==> src/rtl/morse_symbol_module.sv <==
// Morse letter generator: while Start_Sig is held, plays CODE[LEN-1:0] (MSB first, 1=dash)
// on Pin_Out, then a 3-unit tail gap and a single-cycle Done_Sig pulse.
module morse_symbol_module #(
    parameter int unsigned T_UNIT = 2_000_000,
    parameter int unsigned LEN    = 3,
    parameter logic [5:0]  CODE   = 6'b000000
) (
    input  logic CLK,
    input  logic RSTn,
    input  logic Start_Sig,
    output logic Pin_Out,
    output logic Done_Sig
);

    typedef enum logic [2:0] {
        StIdle,
        StOn,
        StGap,
        StTail,
        StDone,
        StWaitLow
    } state_e;

    localparam logic [23:0] TickLast  = 24'(T_UNIT - 1);
    localparam logic [2:0]  IdxFirst  = (LEN > 0) ? 3'(LEN - 1) : 3'd0;
    localparam logic [7:0]  CodePad   = {2'b00, CODE};
    localparam bit          HasElems  = (LEN > 0);

    state_e      r_state;
    logic [23:0] r_tick;
    logic [1:0]  r_units;
    logic [2:0]  r_idx;
    logic        r_pin;
    logic        r_done;

    logic        w_unit_end;
    logic [1:0]  w_units_next;
    logic [1:0]  w_elem_units;

    assign w_unit_end   = (r_tick == TickLast);
    assign w_units_next = r_units + 2'd1;
    assign w_elem_units = CodePad[r_idx] ? 2'd3 : 2'd1;

    assign Pin_Out  = r_pin;
    assign Done_Sig = r_done;

    always_ff @(posedge CLK or negedge RSTn) begin
        if (!RSTn) begin
            r_state <= StIdle;
            r_tick  <= '0;
            r_units <= '0;
            r_idx   <= '0;
            r_pin   <= 1'b0;
            r_done  <= 1'b0;
        end else begin
            unique case (r_state)
                StIdle: begin
                    if (Start_Sig) begin
                        r_tick  <= '0;
                        r_units <= '0;
                        r_idx   <= IdxFirst;
                        if (HasElems) begin
                            r_pin   <= 1'b1;
                            r_state <= StOn;
                        end else begin
                            r_state <= StTail;
                        end
                    end
                end
                StOn, StGap, StTail: begin
                    // Dropping the request aborts the letter silently.
                    if (!Start_Sig) begin
                        r_pin   <= 1'b0;
                        r_tick  <= '0;
                        r_units <= '0;
                        r_idx   <= '0;
                        r_state <= StIdle;
                    end else begin
                        r_tick <= w_unit_end ? 24'd0 : r_tick + 24'd1;
                        if (w_unit_end) begin
                            if (r_state == StOn) begin
                                if (w_units_next == w_elem_units) begin
                                    r_units <= '0;
                                    r_pin   <= 1'b0;
                                    r_state <= (r_idx == 3'd0) ? StTail : StGap;
                                end else begin
                                    r_units <= w_units_next;
                                end
                            end else if (r_state == StGap) begin
                                r_units <= '0;
                                r_idx   <= r_idx - 3'd1;
                                r_pin   <= 1'b1;
                                r_state <= StOn;
                            end else begin
                                if (w_units_next == 2'd3) begin
                                    r_units <= '0;
                                    r_done  <= 1'b1;
                                    r_state <= StDone;
                                end else begin
                                    r_units <= w_units_next;
                                end
                            end
                        end
                    end
                end
                StDone: begin
                    r_done  <= 1'b0;
                    r_state <= StWaitLow;
                end
                StWaitLow: begin
                    // Sequencer still holds start in the cycle it sees done; wait for release.
                    if (!Start_Sig) begin
                        r_state <= StIdle;
                    end
                end
                default: r_state <= StIdle;
            endcase
        end
    end

endmodule
==> config.mk <==
export PLATFORM = asap7
export DESIGN_NAME = morse_symbol_module
export DESIGN_NICKNAME = d
export VERILOG_FILES = /design/src/rtl/morse_symbol_module.sv
export SDC_FILE = /design/constraint.sdc
export NUM_CORES = 1
export LEC_CHECK = 0
export BUFFER_PORTS_ARGS = -buffer_cell BUFx4_ASAP7_75t_R
export CAP_MARGIN = 10
export CORE_UTILIZATION = 52
export CORNER = WC
export CTS_CLUSTER_SIZE = 28
export DETAILED_ROUTE_END_ITERATION = 16
export GPL_ROUTABILITY_DRIVEN = 0
export HOLD_SLACK_MARGIN = 12.0
export PLACE_DENSITY = 0.8
export SETUP_SLACK_MARGIN = 30.0
export SLEW_MARGIN = 20
export SYNTH_ARGS = -nofsm -noshare
export SYNTH_HDL_FRONTEND = slang
export SYNTH_SLANG_ARGS = --single-unit
==> constraint.sdc <==
# times in ps, capacitances in fF
create_clock -name CLK -period 620 [get_ports CLK]
set_input_delay 93 -clock CLK [delete_from_list [all_inputs] [get_ports CLK]]
set_output_delay 93 -clock CLK [all_outputs]
set_load 5 [all_outputs]
==> impl_metrics.env, run 1 <==
export IMPL_worst_pin_slew_ps=146
export IMPL_grt_max_degree=35
export IMPL_dr_total_vias=2214
export IMPL_viasPerCell=6.96
export IMPL_fin_tns_setup_ps=0
export IMPL_clkTransAtPathRegs_ps=49
export IMPL_finClkSkew_ps=8.48
export IMPL_drc_errors=0
export IMPL_drt_iter0_markers=58
export IMPL_drive_gt1_frac=0.290
export IMPL_num_rows=28
export IMPL_post_place_ws_ps=72.4
export IMPL_dr_pass1_iters=3
export IMPL_endpoint_kind="flop"
export IMPL_max_slew_margin=0.544
export IMPL_wl_m2_um=198
export IMPL_setup_viol=0
export IMPL_die_h_um=9.87
export IMPL_grt_overflow_total=0
export IMPL_required_ps=668
export IMPL_timing_final_ws_setup_ps=59.6
export IMPL_ant_nets=0
export IMPL_place_hpwl_um=374
export IMPL_synth_largest_area_cell="DFFASRHQNx1"
export IMPL_arrival_ps=609
export IMPL_first_global_vias=1958
export IMPL_hold_class="in -> async"
export IMPL_grt_pass1_wl_um=886
export IMPL_synth_area_leaders="DFFASRHQNx1, AND2x2, XNOR2x2"
export IMPL_yosysUniqueCellTypes=33
export IMPL_wl_m3_um=260
export IMPL_die_width_um=9.87
export IMPL_worst_path_buf_inv=1
export IMPL_peakVddDrop_mv=1.31
export IMPL_wirelength_um=517
export IMPL_wl_per_cell_um=1.63
export IMPL_post_route_util=0.595
export IMPL_ioPinCount=5
export IMPL_cp_start_kind="flop"
export IMPL_cts_root_buf="BUFx2"
export IMPL_p_leak_nw=364
export IMPL_die_area_um2=97.3
export IMPL_rsz0062_at_grt="no"
export IMPL_post_route_period_util=0.904
export IMPL_crit_family="simple AND/OR/NAND/NOR gates"
export IMPL_r2r_end="r_idx[1]"
export IMPL_cap_violations=0
export IMPL_r2r_cells=6
export IMPL_cp_common_cell="OR4x1"
export IMPL_layoutNonFillerInstCount=318
export IMPL_clock_sinks=34
export IMPL_max_freq_mhz=1780
export IMPL_period_minus_slack_ps=560
export IMPL_antenna_cells=0
export IMPL_areaGrowthSynthToFinish_pct=9.52
export IMPL_syn_inst=225
export IMPL_critPathMaxFanout=13
export IMPL_synth_ff_type="DFFASRHQNx1"
export IMPL_max_clock_path_buffers=2
export IMPL_max_stage_delay_ps=124
export IMPL_syn_area_um2=32.2
export IMPL_critPathSlowestCell="DFFASRHQNx1"
export IMPL_start_util=0.544
export IMPL_groute_usage_overall=0.0687
export IMPL_io_buffers=4
export IMPL_hold_buffers=0
export IMPL_numCtsBuffers=5
export IMPL_final_max_slew_viol_count=0
export IMPL_m4WireLength_um=48
export IMPL_seq_area_frac_synth=0.401
export IMPL_status="complete, no violations"
export IMPL_postSynth_asyncResetShare=1.00
export IMPL_core_area_um2=59.2
export IMPL_crit_type="reg -> reg"
export IMPL_clk_latency_ps=77
export IMPL_dp_cells=310
export IMPL_synth_top_area_share=0.401
export IMPL_power_density_mw_per_mm2=3760
export IMPL_cts_tree="built"
export IMPL_r2r_slack_ps=60
export IMPL_reg2reg_from="r_tick[17]"
export IMPL_cts_setup_buffers=0
export IMPL_hold_viol_final=0
export IMPL_yosysWarningCount=1
export IMPL_ctsHtreeMaxLevel=2
export IMPL_total_power_mw=0.133
export IMPL_cts_resized=0
export IMPL_syn_area_per_cell_um2=0.143
export IMPL_ys_ff_latch=34
export IMPL_path_cells="OR4x1, OR4x1, OR5x2, BUFx2, NAND2x1, AO32x1"
export IMPL_layout_nets=264
[per-stage QoR]
step                hold slack, ps  cell area, um^2
finish                        28.1             35.2
global route                  28.8             35.2
CTS                           29.1             35.2
detailed placement            90.3             34.7
global placement              90.0             34.7
floorplan                     64.8             33.6
[sequential cells by signal, summed over array words and instances (netlist names)]
| name | count |
|---|---|
| r_tick | 24 |
| Done_Sig | 1 |
| r_units | 2 |
| r_idx | 3 |
| Pin_Out | 1 |
| r_state | 3 |
[placed cells by master (no fill, tap or decap), drive strengths merged, types with 3 or more instances in the layout]
cell	netlist	final
AND2	21	21
INV	17	18
AND3	15	15
NAND2	6	6
OR2	3	3
TIEHI	1	34
AND4	7	7
XNOR2	9	9
AO21	9	9
AO221	3	3
AOI21	4	4
OAI21	9	9
OA21	3	3
OR5	8	8
OA211	5	5
XOR2	9	9
OR3	13	13
OR4	11	11
AND5	4	4
BUF	16	19
DFFASRHQN	34	34
NOR2	12	12
[routing by layer]
metal  up-vias  track usage  part of all wire
M1         834            -                 -
M2        1214        0.166              0.38
M3         151        0.135              0.50
M4          15       0.0149             0.093
M5           0       0.0194             0.017
M6           0            0                 0
M7           -            0                 0
[cell families (layout without fill, tap and decap cells)]
logic type | count (synthesis) | in the layout | synth area share
buf+inv | 33 | 37 | 0.0725
flops | 34 | 34 | 0.401
xor+xnor | 18 | 18 | 0.0897
other cells | 1 | 34 | 0.00136
compound gates | 38 | 38 | 0.136
simple gates | 101 | 101 | 0.300
[worst max-delay path by stage]
stage	start	endpoint	slack, ps	cells past startpoint
2_1_floorplan	r_tick[0]	r_tick[22]	120	7
3_3_place_gp	r_tick[17]	r_idx[1]	81	6
3_5_place_dp	r_tick[17]	r_idx[1]	72	6
4_1_cts	r_tick[17]	r_idx[1]	66	6
5_1_grt	r_tick[17]	r_idx[1]	49	6
6_report	r_tick[17]	r_idx[1]	60	6
[report_power, final]
group / leakage [nW] / switching [mW] / internal [mW]
Clock: 7.66 / 0.0163 / 0.00941
Sequential: 64.6 / 0.00619 / 0.0410
Combinational: 292 / 0.0346 / 0.0247
Total: 364 / 0.0571 / 0.0751
[worst register-to-register path, stage delays in order, from the launching register on]
cell	delay [ps]
DFFASRHQNx1	124
OR4x1	76
OR4x1	62
OR5x2	87
BUFx2	59
NAND2x1	69
AO32x1	54
[layout make-up]
cell class,count,area (um^2)
multi-input combinational,157,16.9
inverter,17,0.744
clock buffer,7,0.510
clock inverter,1,0.0729
tie,34,1.49
fill,312,24.0
tap,56,1.63
timing repair buffer,12,0.991
sequential,34,12.9
[synth_stat cells, types with 7 or more instances]
library cell,instances
AND2x2,21
OAI21x1,9
XOR2x2,9
AND4x1,7
DFFASRHQNx1,34
NOR2x1,12
INVx1,17
AO21x1,9
OR3x1,12
XNOR2x2,9
AND3x1,15
BUFx2,9
OR4x1,9
No activity file was read; power rests on OpenSTA's default activity.
==> run 2: changes to the inputs <==
Settings changed: CORE_UTILIZATION 52 to 45, PLACE_DENSITY 0.8 to 0.73.
==> run 2 against run 1 <==
Effect of this change:
- critical path type unchanged
- combinational power down 2%
- die area is 12% higher
- sequential share of layout area is 0.49 points lower
- final cell count grew 2.2%
- clock-buffer cell count increased by 1
- fmax grew 0.77%
- global-route usage decreased by 0.56 points
- sequential power grew 1%
- cell area rose by 1.4%
- non-clock buffer count rose by 1
- utilization down 8.9 points
==> impl_metrics.env, run 2 (same netlist as run 1, synthesis figures left out) <==
export IMPL_cap_violations=0
export IMPL_max_slew_margin=0.556
export IMPL_required_ps=671
export IMPL_max_freq_mhz=1800
export IMPL_timing_hold_ws_ps=27.5
export IMPL_viasPerCell=6.67
export IMPL_critPathSlowestCell="DFFASRHQNx1"
export IMPL_hold_buffers=0
export IMPL_largest_reg_flops=24
export IMPL_cts_tree="built"
export IMPL_finClkSkew_ps=7.58
export IMPL_p_leak_nw=371
export IMPL_drc_errors=0
export IMPL_clk_latency_ps=77
export IMPL_cp_startpoint="r_tick[17]"
export IMPL_layoutNonFillerInstCount=325
export IMPL_numCtsBuffers=5
export IMPL_cp_common_cell="OR4x1"
export IMPL_wirelength_um=523
export IMPL_place_hpwl_um=369
export IMPL_worst_pin_slew_ps=142
export IMPL_cts_resized=0
export IMPL_reg_top3="r_tick x24, r_idx x3, r_state x3"
export IMPL_areaGrowthSynthToFinish_pct=11.0
export IMPL_power_frac_clock=0.239
export IMPL_swShare=0.405
export IMPL_dr_pass1_iters=3
export IMPL_power_frac_comb=0.418
export IMPL_clock_sinks=34
export IMPL_power_density_mw_per_mm2=3910
export IMPL_timing_final_ws_setup_ps=63.9
export IMPL_grt_overflow_total=0
export IMPL_setup_viol=0
export IMPL_seq_area_um2=12.9
export IMPL_r2r_cells=6
export IMPL_endpoint_kind="flop"
export IMPL_cts_root_buf="BUFx2"
export IMPL_r2r_slack_ps=64
export IMPL_core_area_um2=70.5
export IMPL_grt_max_degree=35
export IMPL_die_h_um=10.5
export IMPL_cts_setup_buffers=0
export IMPL_cp_start_kind="flop"
export IMPL_drt_iter0_markers=92
export IMPL_regMostFlops="r_tick"
export IMPL_crit_end="r_idx[1]"
export IMPL_num_rows=31
export IMPL_crit_type="reg -> reg"
export IMPL_place_area_um2=34.9
export IMPL_p_switching_mw=0.0566
export IMPL_fin_tns_setup_ps=0
export IMPL_ant_nets=0
export IMPL_hold_class="in -> async"
export IMPL_clkTransAtPathRegs_ps=49
export IMPL_status="complete, no violations"
export IMPL_ioPinCount=5
export IMPL_grt_pass1_wl_um=909
export IMPL_reg2reg_from="r_tick[17]"
export IMPL_groute_usage_overall=0.0631
export IMPL_first_global_vias=1936
export IMPL_ctsHtreeMaxLevel=2
export IMPL_multi_input_area_um2=16.9
export IMPL_period_minus_slack_ps=556
export IMPL_intPower_mw=0.0828
export IMPL_io_buffers=4
export IMPL_seqPwrFrac=0.343
export IMPL_dp_cells=317
export IMPL_max_clock_path_buffers=2
export IMPL_rsz0062_at_grt="no"
export IMPL_peakVddDrop_mv=1.00
export IMPL_max_stage_delay_ps=126
export IMPL_start_util=0.456
export IMPL_arrival_ps=607
export IMPL_final_cell_mix="DFFASRHQNx1, TIEHIx1, AND2x2"
export IMPL_critPathMaxFanout=13
export IMPL_path_cells="OR4x1, OR4x1, OR5x2, BUFx2, NAND2x1, AO32x1"
export IMPL_hold_viol_final=0
export IMPL_die_width_um=10.5
export IMPL_fin_area_um2=35.7
export IMPL_antenna_cells=0
export IMPL_die_area_um2=109
export IMPL_wl_per_cell_um=1.61
export IMPL_post_place_ws_ps=73.8
export IMPL_drive_gt1_frac=0.293
export IMPL_post_route_period_util=0.897
export IMPL_dr_total_vias=2167
export IMPL_fillers=374
export IMPL_final_max_slew_viol_count=0
export IMPL_r2r_end="r_idx[1]"
export IMPL_layout_nets=265
[run 2: how the worst min path moves through the flow]
stage	startpoint	endpoint	slack, ps
6_report	RSTn	r_tick[20]	28
5_1_grt	RSTn	r_tick[20]	25
4_1_cts	RSTn	r_tick[16]	28
3_5_place_dp	Pin_Out	Pin_Out	87
3_3_place_gp	Pin_Out	Pin_Out	87
2_1_floorplan	RSTn	Done_Sig	65
[run 2: power by group through the flow]
stage          Sequential (mW)  Combinational (mW)  Clock (mW)
5_1_grt                 0.0485              0.0617      0.0360
4_1_cts                 0.0480              0.0584      0.0346
3_5_place_dp            0.0492              0.0581           0
2_1_floorplan           0.0480              0.0534           0
3_3_place_gp            0.0490              0.0581           0
6_report                0.0479              0.0584      0.0334
[run 2: worst max-delay path, delay by kind of cell, from the launching register on]
kind                   cells  cell delay [ps]
buffers and inverters      1               59
flip-flops                 1              126
AO/OA/AOI/OAI              1               53
AND/OR/NAND/NOR            4              291
[run 2: final cells by class]
type / instances / share of cell area
inverter: 17 / 0.0208
multi-input combinational: 157 / 0.473
clock buffer: 8 / 0.0229
timing repair buffer: 13 / 0.0298
tap: 62 / 0.0506
sequential: 34 / 0.361
tie: 34 / 0.0416
[run 2: routing by layer]
metal	track usage	vias up	wire [um]
M6	0	0	0
M7	0	-	0
M2	0.154	1226	215
M5	0.0172	0	10
M1	-	836	-
M3	0.123	95	265
M4	0.0143	10	33
[run 2: metrics by stage]
stage | power (mW) | util
after detailed placement | 0.107 | 0.495
final | 0.140 | 0.507
after CTS | 0.141 | 0.507
after floorplan | 0.101 | -
after global routing | 0.146 | 0.507
after global placement | 0.107 | 0.495
==> run 3: changes to the inputs <==
Settings changed: ABC_AREA set to 1, BUFFER_PORTS_ARGS -buffer_cell BUFx4_ASAP7_75t_R to -buffer_cell BUFx3_ASAP7_75t_R, MAX_ROUTING_LAYER set to M5.
==> run 3 against run 2 <==
Effect of this change:
- sequential power rose by 18%
- fmax is 7.2% higher
- worst hold slack better by 1.4 ps
- combinational power rose by 120%
- largest cell class unchanged
- largest power group unchanged
- highest routed layer unchanged
==> impl_metrics.env, run 3 <==
export IMPL_status="complete, no violations"
export IMPL_first_global_vias=2345
export IMPL_setup_viol=0
export IMPL_p_leak_nw=398
export IMPL_areaGrowthSynthToFinish_pct=8.84
export IMPL_synth_simple_gate_area_share=0.450
export IMPL_rsz0062_at_grt="no"
export IMPL_numCtsBuffers=5
export IMPL_max_clock_path_buffers=2
export IMPL_viasPerCell=6.17
export IMPL_cp_start_kind="flop"
export IMPL_worst_pin_slew_ps=200
export IMPL_dr_pass1_iters=3
export IMPL_die_h_um=11.3
export IMPL_yosysWarningCount=1
export IMPL_ant_nets=0
export IMPL_required_ps=669
export IMPL_post_place_ws_ps=110
export IMPL_die_width_um=11.3
export IMPL_clkTransAtPathRegs_ps=48
export IMPL_r2r_cells=8
export IMPL_yosysUniqueCellTypes=31
export IMPL_syn_area_per_cell_um2=0.133
export IMPL_clk_latency_ps=77
export IMPL_groute_usage_overall=0.0865
export IMPL_max_freq_mhz=1930
export IMPL_cts_resized=0
export IMPL_finClkSkew_ps=8.14
export IMPL_critPathMaxFanout=9
export IMPL_grt_max_degree=35
export IMPL_total_power_mw=0.207
export IMPL_place_area_um2=42.2
export IMPL_period_minus_slack_ps=519
export IMPL_antenna_cells=0
export IMPL_hold_viol_final=0
export IMPL_grt_pass1_wl_mm=1.08
export IMPL_cts_tree="built"
export IMPL_drive_gt1_frac=0.193
export IMPL_reg_top3="r_tick x24, r_idx x3, r_state x3"
export IMPL_drc_errors=0
export IMPL_synth_largest_area_cell="DFFASRHQNx1"
export IMPL_num_rows=34
export IMPL_grt_overflow_total=0
export IMPL_place_hpwl_um=488
export IMPL_endpoint_kind="flop"
export IMPL_layout_nets=334
export IMPL_io_buffers=4
export IMPL_cts_root_buf="BUFx2"
export IMPL_post_route_period_util=0.836
export IMPL_cts_setup_buffers=0
export IMPL_crit_type="reg -> reg"
export IMPL_hold_class="in -> async"
export IMPL_postSynth_asyncResetShare=1.00
export IMPL_dr_total_vias=2461
export IMPL_peakVddDrop_mv=1.76
export IMPL_fin_tns_setup_ps=0
export IMPL_largest_reg_flops=24
export IMPL_fin_area_um2=42.7
export IMPL_ys_ff_latch=34
export IMPL_syn_area_um2=39.2
export IMPL_die_area_um2=129
export IMPL_r2r_end="r_tick[15]"
export IMPL_cap_violations=0
export IMPL_crit_end="r_tick[15]"
export IMPL_wirelength_um=634
export IMPL_wl_per_cell_um=1.59
export IMPL_cp_startpoint="r_state[1]"
export IMPL_mostFrequentLayoutCell="NOR2x1"
export IMPL_fillers=436
export IMPL_ys_top_cells_by_count="NOR2x1, NAND2x1, DFFASRHQNx1"
export IMPL_ctsHtreeMaxLevel=2
export IMPL_hold_buffers=0
export IMPL_timing_final_ws_setup_ps=101
export IMPL_arrival_ps=568
export IMPL_synth_adder_area_share=0
export IMPL_regMostFlops="r_tick"
export IMPL_synth_most_common_cell="NOR2x1"
export IMPL_timing_hold_ws_ps=28.9
export IMPL_reg2reg_from="r_state[1]"
export IMPL_final_cell_mix="NOR2x1, NAND2x1, DFFASRHQNx1, TIEHIx1, INVx1"
export IMPL_synth_top_area_share=0.328
export IMPL_ioPinCount=5
export IMPL_clock_sinks=34
export IMPL_synth_comb_area_leader="simple AND/OR/NAND/NOR gates"
export IMPL_drt_iter0_markers=31
export IMPL_power_density_mw_per_mm2=4840
export IMPL_max_slew_margin=0.374
export IMPL_r2r_slack_ps=101
export IMPL_synth_compound_area_share=0.114
export IMPL_syn_inst=295
export IMPL_core_area_um2=85.3
export IMPL_synth_area_leaders="DFFASRHQNx1, NOR2x1, NAND2x1"
export IMPL_final_max_slew_viol_count=0
export IMPL_start_util=0.460
export IMPL_seq_area_frac_synth=0.328
export IMPL_synth_xor_area_frac=0.0368
export IMPL_synth_ff_type="DFFASRHQNx1"
## run 3: changes by cell type after synthesis, sizes merged, moves of 9 or more
cell | before | now
INV | 17 | 29
NAND2 | 6 | 56
NAND3 | 0 | 12
NOR2 | 12 | 54
NOR3 | 1 | 10
OR4 | 11 | 1
## run 3: logic make-up after synthesis
kind of cell | count (synthesis)
simple gates | 169
buf+inv | 42
xor+xnor | 9
compound gates | 40
other cells | 1
flops | 34
## run 3: critical path: stages, from the launching register on
cell	delay [ps]
DFFASRHQNx1	133
NAND2x2	40
OAI21x1	81
INVx3	62
OAI21x1	25
BUFx4f	41
BUFx6f	35
BUFx6f	29
AND3x2	40
## run 3: layer usage
metal	vias up	GRT usage	part of all wire	wire length, um
M7	-	-	0	0
M6	0	-	0	0
M5	0	0.0143	0.011	7
M4	9	0.0135	0.058	37
M3	93	0.138	0.52	327
M2	1387	0.157	0.41	261
M1	972	-	-	-
## run 3: stage by stage
step	utilization	instances
3_5_place_dp	0.495	392
5_1_grt	0.501	399
4_1_cts	0.501	399
2_1_floorplan	-	328
3_3_place_gp	0.490	389
6_report	0.501	399
## run 3: layout make-up
cell class,instances,area [um^2],share of cell area
flip-flops and latches,34,12.9,0.302
tie cells,34,1.49,0.0348
well taps,68,1.98,0.0464
clock buffers,7,0.510,0.0119
repair buffers,9,0.904,0.0212
inverters,29,1.34,0.0314
multi-input cells,218,23.6,0.553
## run 3: worst min-delay path by stage
stage,endpoint,slack [ps],cells after the start
after floorplan,Done_Sig,65,0
after global placement,Done_Sig,86,1
after detailed placement,Done_Sig,87,1
after CTS,r_tick[14],32,1
after global routing,r_tick[14],29,1
final,r_tick[14],29,1
## run 3: power by group
| group | switching [mW] | internal, mW | total (mW) |
|---|---|---|---|
| Sequential | 0.00949 | 0.0468 | 0.0564 |
| Combinational | 0.0785 | 0.0470 | 0.126 |
| Clock | 0.0159 | 0.00888 | 0.0247 |
| Total | 0.104 | 0.103 | 0.207 |
